===== src/rtl/proc_ctrl_pkg.sv =====
// Shared op codes, state encodings and defaults for the processor run/load controller.
package proc_ctrl_pkg;
    localparam int DEF_CNT_W = 16;

    typedef enum logic [1:0] {
        OP_LOAD = 2'd0,
        OP_RUN  = 2'd1,
        OP_STEP = 2'd2,
        OP_HALT = 2'd3
    } op_e;

    typedef enum logic [2:0] {
        ST_IDLE   = 3'd0,
        ST_LOAD   = 3'd1,
        ST_RUN    = 3'd2,
        ST_STEP   = 3'd3,
        ST_HALTED = 3'd4
    } state_e;
endpackage


===== src/rtl/proc_run_ctrl_if.sv =====
// Host-side command channel and program-byte stream of the run/load controller.
interface proc_run_ctrl_if #(
    parameter int DATA_W = 8
);
    logic              cmd_valid;
    logic [1:0]        cmd_op;
    logic [7:0]        cmd_len;
    logic              cmd_ready;
    logic              cmd_err;
    logic              ld_valid;
    logic [DATA_W-1:0] ld_data;
    logic              ld_ready;

    modport master (
        output cmd_valid, cmd_op, cmd_len, ld_valid, ld_data,
        input  cmd_ready, cmd_err, ld_ready
    );

    modport slave (
        input  cmd_valid, cmd_op, cmd_len, ld_valid, ld_data,
        output cmd_ready, cmd_err, ld_ready
    );
endinterface


===== src/rtl/imem_load_seq.sv =====
// Streams a counted burst of program bytes into instruction memory, one write per byte.
module imem_load_seq #(
    parameter int ADDR_W = 8,
    parameter int DATA_W = 8
) (
    input  logic              clk,
    input  logic              reset,
    input  logic              start,
    input  logic [7:0]        len,
    input  logic              ld_valid,
    input  logic [DATA_W-1:0] ld_data,
    output logic              ld_ready,
    output logic              done,
    output logic              imem_we,
    output logic [ADDR_W-1:0] imem_addr,
    output logic [DATA_W-1:0] imem_wdata
);
    logic [8:0]        rem;
    logic [ADDR_W-1:0] waddr;
    logic              busy;
    logic              acc;

    assign ld_ready = busy;
    assign acc      = ld_valid & busy;
    assign done     = acc & (rem == 9'd1);

    always_ff @(posedge clk) begin
        if (!reset) begin
            busy       <= 1'b0;
            rem        <= '0;
            waddr      <= '0;
            imem_we    <= 1'b0;
            imem_addr  <= '0;
            imem_wdata <= '0;
        end else begin
            imem_we <= acc;
            if (start) begin
                busy  <= 1'b1;
                // len 0 encodes a full 256-byte image
                rem   <= {(len == 8'd0), len};
                waddr <= '0;
            end else if (acc) begin
                rem        <= rem - 9'd1;
                waddr      <= waddr + 1'b1;
                imem_addr  <= waddr;
                imem_wdata <= ld_data;
                if (rem == 9'd1) busy <= 1'b0;
            end
        end
    end
endmodule


===== src/rtl/proc_run_ctrl.sv =====
// Run/load sequencer: loads the program image, then gates the core's reset and clock enable.
module proc_run_ctrl
    import proc_ctrl_pkg::*;
#(
    parameter int ADDR_W = 8,
    parameter int DATA_W = 8,
    parameter int CNT_W  = DEF_CNT_W
) (
    input  logic              clk,
    input  logic              reset,
    proc_run_ctrl_if.slave    host,
    output logic              imem_we,
    output logic [ADDR_W-1:0] imem_addr,
    output logic [DATA_W-1:0] imem_wdata,
    input  logic [ADDR_W-1:0] cpu_pc,
    input  logic              brk_en,
    input  logic [ADDR_W-1:0] brk_pc,
    output logic              cpu_reset_n,
    output logic              cpu_ce,
    output logic [2:0]        state_o,
    output logic [CNT_W-1:0]  cycle_cnt
);
    state_e     state, state_nx;
    op_e        op;
    logic [8:0] step_rem;
    logic       skip_bp, bp_hit, cmd_acc;
    logic       ld_start, ld_done, step_start, skip_nx;
    logic       rst_n_nx, cmd_err_q, cmd_err_nx;

    assign op             = op_e'(host.cmd_op);
    assign host.cmd_ready = (state != ST_LOAD);
    assign host.cmd_err   = cmd_err_q;
    assign cmd_acc        = host.cmd_valid & host.cmd_ready;
    assign bp_hit         = (state == ST_RUN) & brk_en & (cpu_pc == brk_pc) & ~skip_bp;
    assign cpu_ce         = ((state == ST_RUN) & ~bp_hit) | (state == ST_STEP);
    assign state_o        = state;

    always_comb begin
        state_nx   = state;
        ld_start   = 1'b0;
        step_start = 1'b0;
        skip_nx    = 1'b0;
        rst_n_nx   = cpu_reset_n;
        cmd_err_nx = 1'b0;
        case (state)
            ST_IDLE, ST_HALTED: begin
                if (cmd_acc) begin
                    case (op)
                        OP_LOAD: begin state_nx = ST_LOAD; ld_start = 1'b1; rst_n_nx = 1'b0; end
                        OP_RUN:  begin
                            state_nx = ST_RUN;
                            rst_n_nx = 1'b1;
                            // resuming from a breakpoint must execute the halted PC once
                            skip_nx  = (state == ST_HALTED);
                        end
                        OP_STEP: begin state_nx = ST_STEP; step_start = 1'b1; rst_n_nx = 1'b1; end
                        default: ;
                    endcase
                end
            end
            ST_LOAD: if (ld_done) state_nx = ST_IDLE;
            ST_RUN: begin
                if (bp_hit) state_nx = ST_HALTED;
                if (cmd_acc) begin
                    case (op)
                        OP_HALT:          state_nx   = ST_HALTED;
                        OP_LOAD, OP_STEP: cmd_err_nx = 1'b1;
                        default: ;
                    endcase
                end
            end
            ST_STEP: begin
                if (step_rem == 9'd1) state_nx = ST_HALTED;
                if (cmd_acc) begin
                    case (op)
                        OP_HALT:         state_nx   = ST_HALTED;
                        OP_LOAD, OP_RUN: cmd_err_nx = 1'b1;
                        default: ;
                    endcase
                end
            end
            default: state_nx = ST_IDLE;
        endcase
    end

    always_ff @(posedge clk) begin
        if (!reset) begin
            state       <= ST_IDLE;
            cpu_reset_n <= 1'b0;
            cmd_err_q   <= 1'b0;
            skip_bp     <= 1'b0;
            step_rem    <= '0;
            cycle_cnt   <= '0;
        end else begin
            state       <= state_nx;
            cpu_reset_n <= rst_n_nx;
            cmd_err_q   <= cmd_err_nx;
            skip_bp     <= skip_nx;
            if (step_start)             step_rem <= {(host.cmd_len == 8'd0), host.cmd_len};
            else if (state == ST_STEP)  step_rem <= step_rem - 9'd1;
            if (ld_start)                      cycle_cnt <= '0;
            else if (cpu_ce && !(&cycle_cnt))  cycle_cnt <= cycle_cnt + 1'b1;
        end
    end

    imem_load_seq #(.ADDR_W(ADDR_W), .DATA_W(DATA_W)) u_ld (
        .clk        (clk),
        .reset      (reset),
        .start      (ld_start),
        .len        (host.cmd_len),
        .ld_valid   (host.ld_valid),
        .ld_data    (host.ld_data),
        .ld_ready   (host.ld_ready),
        .done       (ld_done),
        .imem_we    (imem_we),
        .imem_addr  (imem_addr),
        .imem_wdata (imem_wdata)
    );
endmodule


===== src/flat_wrapper.sv =====
// flat-port wrapper written by rule: the top's interface ports become plain ports
module proc_run_ctrl_flat import proc_ctrl_pkg::*;
#(
    parameter int ADDR_W = 8,
    parameter int DATA_W = 8,
    parameter int CNT_W  = DEF_CNT_W
)
  (clk, reset, imem_we, imem_addr, imem_wdata, cpu_pc, brk_en, brk_pc, cpu_reset_n, cpu_ce, state_o, cycle_cnt, host_cmd_valid, host_cmd_op, host_cmd_len, host_ld_valid, host_ld_data, host_cmd_ready, host_cmd_err, host_ld_ready);
  proc_run_ctrl_if #(.DATA_W(DATA_W)) host_i ();
  input  logic clk;
  input  logic reset;
  output logic imem_we;
  output logic [ADDR_W-1:0] imem_addr;
  output logic [DATA_W-1:0] imem_wdata;
  input  logic [ADDR_W-1:0] cpu_pc;
  input  logic brk_en;
  input  logic [ADDR_W-1:0] brk_pc;
  output logic cpu_reset_n;
  output logic cpu_ce;
  output logic [2:0] state_o;
  output logic [CNT_W-1:0] cycle_cnt;
  input wire logic [$bits(host_i.cmd_valid)-1:0] host_cmd_valid;
  input wire logic [$bits(host_i.cmd_op)-1:0] host_cmd_op;
  input wire logic [$bits(host_i.cmd_len)-1:0] host_cmd_len;
  input wire logic [$bits(host_i.ld_valid)-1:0] host_ld_valid;
  input wire logic [$bits(host_i.ld_data)-1:0] host_ld_data;
  output wire logic [$bits(host_i.cmd_ready)-1:0] host_cmd_ready;
  output wire logic [$bits(host_i.cmd_err)-1:0] host_cmd_err;
  output wire logic [$bits(host_i.ld_ready)-1:0] host_ld_ready;
  assign host_i.cmd_valid = host_cmd_valid;
  assign host_i.cmd_op = host_cmd_op;
  assign host_i.cmd_len = host_cmd_len;
  assign host_i.ld_valid = host_ld_valid;
  assign host_i.ld_data = host_ld_data;
  assign host_cmd_ready = host_i.cmd_ready;
  assign host_cmd_err = host_i.cmd_err;
  assign host_ld_ready = host_i.ld_ready;
  proc_run_ctrl #(.ADDR_W(ADDR_W), .DATA_W(DATA_W), .CNT_W(CNT_W)) u_core (.clk(clk), .reset(reset), .host(host_i), .imem_we(imem_we), .imem_addr(imem_addr), .imem_wdata(imem_wdata), .cpu_pc(cpu_pc), .brk_en(brk_en), .brk_pc(brk_pc), .cpu_reset_n(cpu_reset_n), .cpu_ce(cpu_ce), .state_o(state_o), .cycle_cnt(cycle_cnt));
endmodule

===== config.mk =====
export PLATFORM = asap7
export DESIGN_NAME = proc_run_ctrl_flat
export DESIGN_NICKNAME = d
export VERILOG_FILES = /design/src/rtl/proc_ctrl_pkg.sv /design/src/rtl/proc_run_ctrl_if.sv /design/src/rtl/imem_load_seq.sv /design/src/rtl/proc_run_ctrl.sv /design/src/flat_wrapper.sv
export SDC_FILE = /design/constraint.sdc
export NUM_CORES = 1
export LEC_CHECK = 0
export ABC_AREA = 1
export BUFFER_PORTS_ARGS = -buffer_cell BUFx2_ASAP7_75t_R
export CAP_MARGIN = 40
export CORE_ASPECT_RATIO = 2
export CORE_MARGIN = 1
export CORE_UTILIZATION = 35
export CORNER = TC
export DETAILED_ROUTE_END_ITERATION = 8
export PLACE_DENSITY = 0.59
export SETUP_SLACK_MARGIN = 10.0
export SYNTH_ARGS = -nofsm -noshare
export SYNTH_HDL_FRONTEND = slang
export SYNTH_SLANG_ARGS = --single-unit

===== constraint.sdc =====
# times in ps, capacitances in fF
create_clock -name clk -period 374 [get_ports clk]
set_clock_uncertainty 10 [all_clocks]
set_input_delay 18.7 -clock clk [delete_from_list [all_inputs] [get_ports clk]]
set_output_delay 18.7 -clock clk [all_outputs]
set_load 1 [all_outputs]

==> run metrics, run 1 <==
status=complete, no violations; M4 wire length=68 um; vias in the first global route=between 4000 and 5000; HP Class=in2reg; flop-to-flop setup slack=47 ps; Via density=5.89; fin util=0.444; part of the power in registers=0.387; Compound-Gate Fraction of Synth Area=0.242; Top FF cell, synth=DFFHQNx1; asr flop ratio synth=0; CP most frequent cell=NAND3x1; IO Port Bufs=a little under 80; via count=4352; hold endpoint=u_core.u_ld.rem[1]; Ys Warns=1; RSZ-0062 raised after global routing=no; sequential area share after synthesis=0.330; Leak=roughly 67 nW; ANT cells=0; max_cap viols=0; TritonCTS clock tree=built; largest net degree at the start of global routing=30; Post-CTS Resized=0; final slew viol count=0; Placement Setup Slack=52.1 ps; post-route DRC violation count=0; Starting Density=0.355; nets=639; Cell Int Power=0.433 mW; Root Driver=BUFx4; gpl congestion=0.547; Critical-path top delay cell=DFFHQNx1; DR WL/cell=1.65 um; Worst-Skew Late Latency=63 ps; Clk pwr share=0.352; CP max FO=5; worst reg2reg path depth=6; Worst IR Drop VDD=2.51 mV; main combinational cell family by area after synthesis=simple AND/OR/NAND/NOR gates; period utilisation layout=0.917; post-route design area=around 73 um^2; Critical Path RT=roughly 350 ps; WL M2=395 um; global route overflow=0; drt pass-1 iters=3; power per cell area=8360 mW/mm^2; Period minus WS final=343 ps; CTS sink cnt=66; FMAX=2920 MHz; hold_ws=3.36 ps; max incr delay on CP=79 ps; Die Y=20.2 um; Post-CTS Setup Bufs=0; CP endpoint kind=output pin; Routed Wire Length=roughly 1.2 mm; placed cell area=67.2 um^2; Final HPWL DP=~950 um; Max-slew headroom=0.554; area delta synth->final=25.2%; worst path arrival time=314 ps; post-synthesis xor/xnor area fraction=0.0523; actual slew at the worst max-slew pin=~140 ps; critical path launch point type=flop; most frequent cells in the layout=BUFx2 (123), INVx1 (78), DFFHQNx1 (66); Mapped Nets=513; post-synth cell types=35; Hold Fails Final Rpt=0; Detail Route Antenna Nets=0; syn avg cell area=0.123 um^2; Hold Crit Start=host_cmd_len[1]; cell area after synthesis=around 58 um^2; Simple-Gate Fraction of Synth Area=0.279; # rows=67; switching power of the nets=0.176 mW; Net Sw Frac=0.289; CTS H-tree depth=3; hold-fix buffers at CTS=41; clock buffer count from CTS=9; Cells after Synth=474; synthesis-stage register bit count=66; die width=around 11 um; Longest Clk Path Bufs=2; IO Pins=80; reg2reg end=u_core.u_ld.imem_wdata[1]; Core Area=164 um^2; Setup WS post-layout=31.1 ps; Logic pwr share=0.260; GRT Overall Usage=0.0690; Setup Viol. Count Final=0; leading cell type in the layout, fill and taps excluded=BUFx2; adder-cell share of the synthesized area=0; Crit Path Class=reg2out; share of cells above drive strength 1=0.426; Worst-path clk slew=approximately 24 ps; Critical R2R Launch=u_core.state_o[1]; DIE AREA=around 230 um^2; first-iteration detailed-routing DRC count=78; first-pass GRT wire length=2.00 mm; setup_tns=0 ps; Worst Hold Depth=4; M3 routed WL=702 um; Cell Chain, Critical Path=INVx2, NAND3x1, NOR2x1, NAND3x1, OAI21x1, NAND2x1, BUFx2
[worst max-delay path by stage]
stage,startpoint,endpoint,cells past startpoint
final,u_core.state_o[1],cpu_ce,7
after global routing,u_core.state_o[1],cpu_ce,7
after CTS,u_core.state_o[1],cpu_ce,7
after detailed placement,u_core.cycle_cnt[1],u_core.cycle_cnt[4],9
after global placement,u_core.cycle_cnt[1],u_core.cycle_cnt[9],9
after floorplan,u_core.cycle_cnt[1],u_core.cycle_cnt[0],9
[power groups by stage]
stage	sequential (mW)	clock (mW)	combinational, mW
6_report	0.236	0.214	0.159
5_1_grt	0.237	0.223	0.167
4_1_cts	0.236	0.217	0.159
3_5_place_dp	0.245	0	0.152
3_3_place_gp	0.245	0	0.151
2_1_floorplan	0.244	0	0.124
[synthesized netlist by cell type (2+ instances only)]
cell type / instances / share of area
INVx1: 78 / 0.059
DFFHQNx1: 66 / 0.33
OA21x2: 43 / 0.075
NAND2x1: 38 / 0.057
AOI21x1: 33 / 0.066
NOR2x1: 33 / 0.050
AO21x1: 23 / 0.035
AND3x1: 19 / 0.029
OAI21x1: 19 / 0.038
XOR2x2: 18 / 0.050
AND2x2: 16 / 0.024
NAND2x2: 13 / 0.033
BUFx2: 11 / 0.014
NAND3x1: 7 / 0.019
OR3x1: 7 / 0.011
AO22x1: 6 / 0.014
NOR2x2: 6 / 0.015
AO32x1: 5 / 0.010
INVx2: 5 / 0.0050
NOR3x1: 4 / 0.011
BUFx3: 3 / 0.0045
AND4x1: 2 / 0.0035
AND5x1: 2 / 0.0040
BUFx6f: 2 / 0.0050
INVx3: 2 / 0.0025
NOR3x2: 2 / 0.010
OR4x1: 2 / 0.0035
OR5x1: 2 / 0.0040
[registers in the layout, summed over array words and instances (netlist names)]
name	flops
u_core.cycle_cnt	16
u_core.step_rem	9
u_core.u_ld.rem	9
u_core.u_ld.imem_addr	8
u_core.u_ld.imem_wdata	8
u_core.u_ld.waddr	8
u_core.state_o	3
u_core.cpu_reset_n	1
u_core.host.cmd_err	1
u_core.skip_bp	1
u_core.u_ld.imem_we	1
u_core.u_ld.ld_ready	1
[layer usage]
metal,vias up,share of wire,track usage
M6,0,0,0
M2,2343,0.32,0.120
M7,-,0,0
M3,162,0.57,0.162
M5,0,0.046,0.0272
M4,66,0.056,0.0207
M1,1781,-,-
[cell families (layout without fill, tap and decap cells)]
kind of cell           after synthesis  count (layout)
AND/OR/NAND/NOR                    155             155
flip-flops                          66              66
buffers and inverters              103             234
AO/OA/AOI/OAI                      131             131
XOR/XNOR                            19              19
[metrics by stage]
step | power, mW | cells
after floorplan | 0.368 | 474
after global placement | 0.396 | 680
after detailed placement | 0.397 | 680
after CTS | 0.613 | 737
after global routing | 0.626 | 739
final | 0.609 | 739
[worst max-delay path, delay by kind of cell, from the launching register on]
kind	cells	cell delay (ps)
AND/OR/NAND/NOR	4	97
flip-flops	1	79
buffers and inverters	2	57
AO/OA/AOI/OAI	1	17
[area by class of cell]
cell class	instances	area, um^2
fillers	885	91.2
flip-flops and latches	66	19.2
well taps	134	3.91
multi-input cells	305	33.4
repair buffers	132	9.77
inverters	86	3.97
clock buffers	16	2.60
No activity file was read; power rests on OpenSTA's default activity.
==> inputs of run 2 (changes only) <==
--- a/config.mk
+++ b/config.mk
@@ -13,7 +13,7 @@
 export CORE_UTILIZATION = 35
 export CORNER = TC
 export DETAILED_ROUTE_END_ITERATION = 8
-export PLACE_DENSITY = 0.59
+export PLACE_DENSITY = 0.61
 export SETUP_SLACK_MARGIN = 10.0
 export SYNTH_ARGS = -nofsm -noshare
 export SYNTH_HDL_FRONTEND = slang
==> constraint.sdc (replaced) <==
# times in ps, capacitances in fF
create_clock -name clk -period 310 [get_ports clk]
set_clock_uncertainty 10 [all_clocks]
set_input_delay 15.5 -clock clk [delete_from_list [all_inputs] [get_ports clk]]
set_output_delay 15.5 -clock clk [all_outputs]
set_load 1 [all_outputs]
==> run metrics, run 2 (synthesis gave the netlist of run 1 again) <==
Leak=73.6 nW (+10%); Cell Chain, Critical Path=INVx2, NAND2x2, NOR3x2, NAND3x2, NOR3x1, AOI21x1, BUFx10, NAND2x1, AOI21x1; period utilisation layout=0.963; IO Port Bufs=79 (unchanged); share of cells above drive strength 1=0.461 (+0.0344); Routed Wire Length=1.26 mm (+2.9%); Crit Path Class=reg2reg; nets=672 (+5.2%); Final HPWL DP=979 um (+2.5%); Regs by FF count=u_core.cycle_cnt x16, u_core.step_rem x9, u_core.u_ld.rem x9; gpl congestion=0.539 (-1.5%); fin util=0.465 (+0.0211); via count=4450 (+2.3%); RSZ-0062 raised after global routing=yes; Worst-Skew Late Latency=64 ps (about the same); CP endpoint kind=flop; Largest Register=u_core.cycle_cnt; Core Area=164 um^2 (unchanged); leading cell type in the layout, fill and taps excluded=BUFx2; Net Sw Frac=0.299 (+0.0107); Critical Path RT=350 ps (+5 ps); IO Pins=80 (unchanged); actual slew at the worst max-slew pin=77.2 ps (-65.5 ps); max_cap viols=0 (unchanged); HP Class=in2reg; switching power of the nets=0.224 mW (+27%); flop-to-flop setup slack=12 ps (-35 ps); Layout Cells excl Fill=772 (+4.5%); first-iteration detailed-routing DRC count=73 (-6.4%); FILL cells=883 (-0.23%); global route overflow=0 (unchanged); clock buffer count from CTS=9 (unchanged); post-route DRC violation count=0 (unchanged); Max-slew headroom=0.759 (+0.205); critical path launch point type=flop; Die Y=20.2 um (unchanged); ANT cells=0 (unchanged); Worst IR Drop VDD=3.81 mV (+52%); placed cell area=68.3 um^2 (+1.7%); GRT Overall Usage=0.0704 (+0.00140); Clk pwr share=0.339 (-0.013); Via density=5.76 (-2.1%); FMAX=~3400 MHz; Logic pwr share=0.285 (+0.025); vias in the first global route=4512 (+0.98%); Setup Viol. Count Final=0 (unchanged); Starting Density=0.355 (unchanged); TritonCTS clock tree=built; DIE AREA=225 um^2 (unchanged); Worst-path clk slew=26 ps (+2 ps); status=complete, no violations; CTS sink cnt=66 (unchanged); power per cell area=9800 mW/mm^2 (+17%); first-pass GRT wire length=2.01 mm (+0.65%); part of the power in registers=0.376 (-0.011); CTS H-tree depth=3 (unchanged); Cell Int Power=0.524 mW (+21%); Hold Fails Final Rpt=0 (unchanged); dpl cells=692 (+1.8%); area occupied by multi-input gates=33.7 um^2 (+0.92%); largest net degree at the start of global routing=30 (unchanged); most frequent cells in the layout=BUFx2 (124), INVx1 (78), DFFHQNx1 (66); Longest Clk Path Bufs=2 (unchanged); DR WL/cell=1.63 um (-1.5%); die width=11.1 um (unchanged); max reg flops=16 (unchanged); setup_tns=0 ps (unchanged); register cell area after layout=19.2 um^2 (unchanged); Critical-path top delay cell=DFFHQNx1; worst path arrival time=339 ps (+24 ps); final slew viol count=0 (unchanged); Detail Route Antenna Nets=0 (unchanged); # rows=67 (unchanged); drt pass-1 iters=3 (unchanged); CP max FO=12 (+7); area delta synth->final=31.1%; post-route design area=76.4 um^2 (+4.7%); CP most frequent cell=AOI21x1; Root Driver=BUFx4; max incr delay on CP=67 ps (-12 ps); Period minus WS final=298 ps
run 2: per-stage QoR:
step	power [mW]	hold slack, ps	setup WS, ps
after floorplan	0.444	13.8	6.81
after CTS	0.746	0.570	5.69
after detailed placement	0.487	33.0	7.23
final	0.748	2.14	11.5
after global placement	0.486	33.0	11.3
after global routing	0.768	2.34	0.254
run 2: final timing paths:
| kind | depth (start not counted) | start | endpoint |
|---|---|---|---|
| max reg2reg | 9 | u_core.cycle_cnt[5] | u_core.cycle_cnt[13] |
| min reg2reg | 1 | u_core.u_ld.imem_addr[4] | u_core.u_ld.imem_addr[4] |
| max | 9 | u_core.cycle_cnt[5] | u_core.cycle_cnt[13] |
| min | 5 | host_cmd_len[7] | u_core.step_rem[7] |
run 2: final cells by class:
class	instances	share of cell area
clock buffer	14	0.0304
sequential	66	0.252
multi-input combinational	305	0.442
clock inverter	2	0.00267
inverter	86	0.0521
tap	134	0.0512
timing repair buffer	165	0.170
run 2: layer usage:
metal	GRT usage	wire, um	part of all wire
M2	0.117	396	0.31
M3	0.168	723	0.57
M4	0.0205	62	0.049
M5	0.0315	76	0.060
M6	0	0	0
M7	0	0	0
run 2: worst max-delay path, delay by kind of cell, from the launching register on:
kind	cells	cell delay, ps
AOI/OAI and AO/OA	2	32
DFF	1	67
buffers and inverters	2	52
and+or+nand+nor	5	119
run 2: power groups by stage:
stage / logic [mW] / registers [mW] / clock network, mW
2_1_floorplan: 0.150 / 0.294 / 0
3_3_place_gp: 0.192 / 0.294 / 0
3_5_place_dp: 0.193 / 0.294 / 0
4_1_cts: 0.209 / 0.282 / 0.256
5_1_grt: 0.223 / 0.283 / 0.263
6_report: 0.213 / 0.282 / 0.253
run 2: timing repair:
| action | 4_1_cts | 5_1_grt |
|---|---|---|
| endpoints found under the hold margin | 33 | 0 |
| hold buffers | 45 | 0 |
| setup endpoints to repair | 6 | 16 |
| pin swaps | 1 | 10 |
| cloned | 0 | 0 |
| resized for setup | 1 | 5 |
| setup buffers | 8 | 11 |
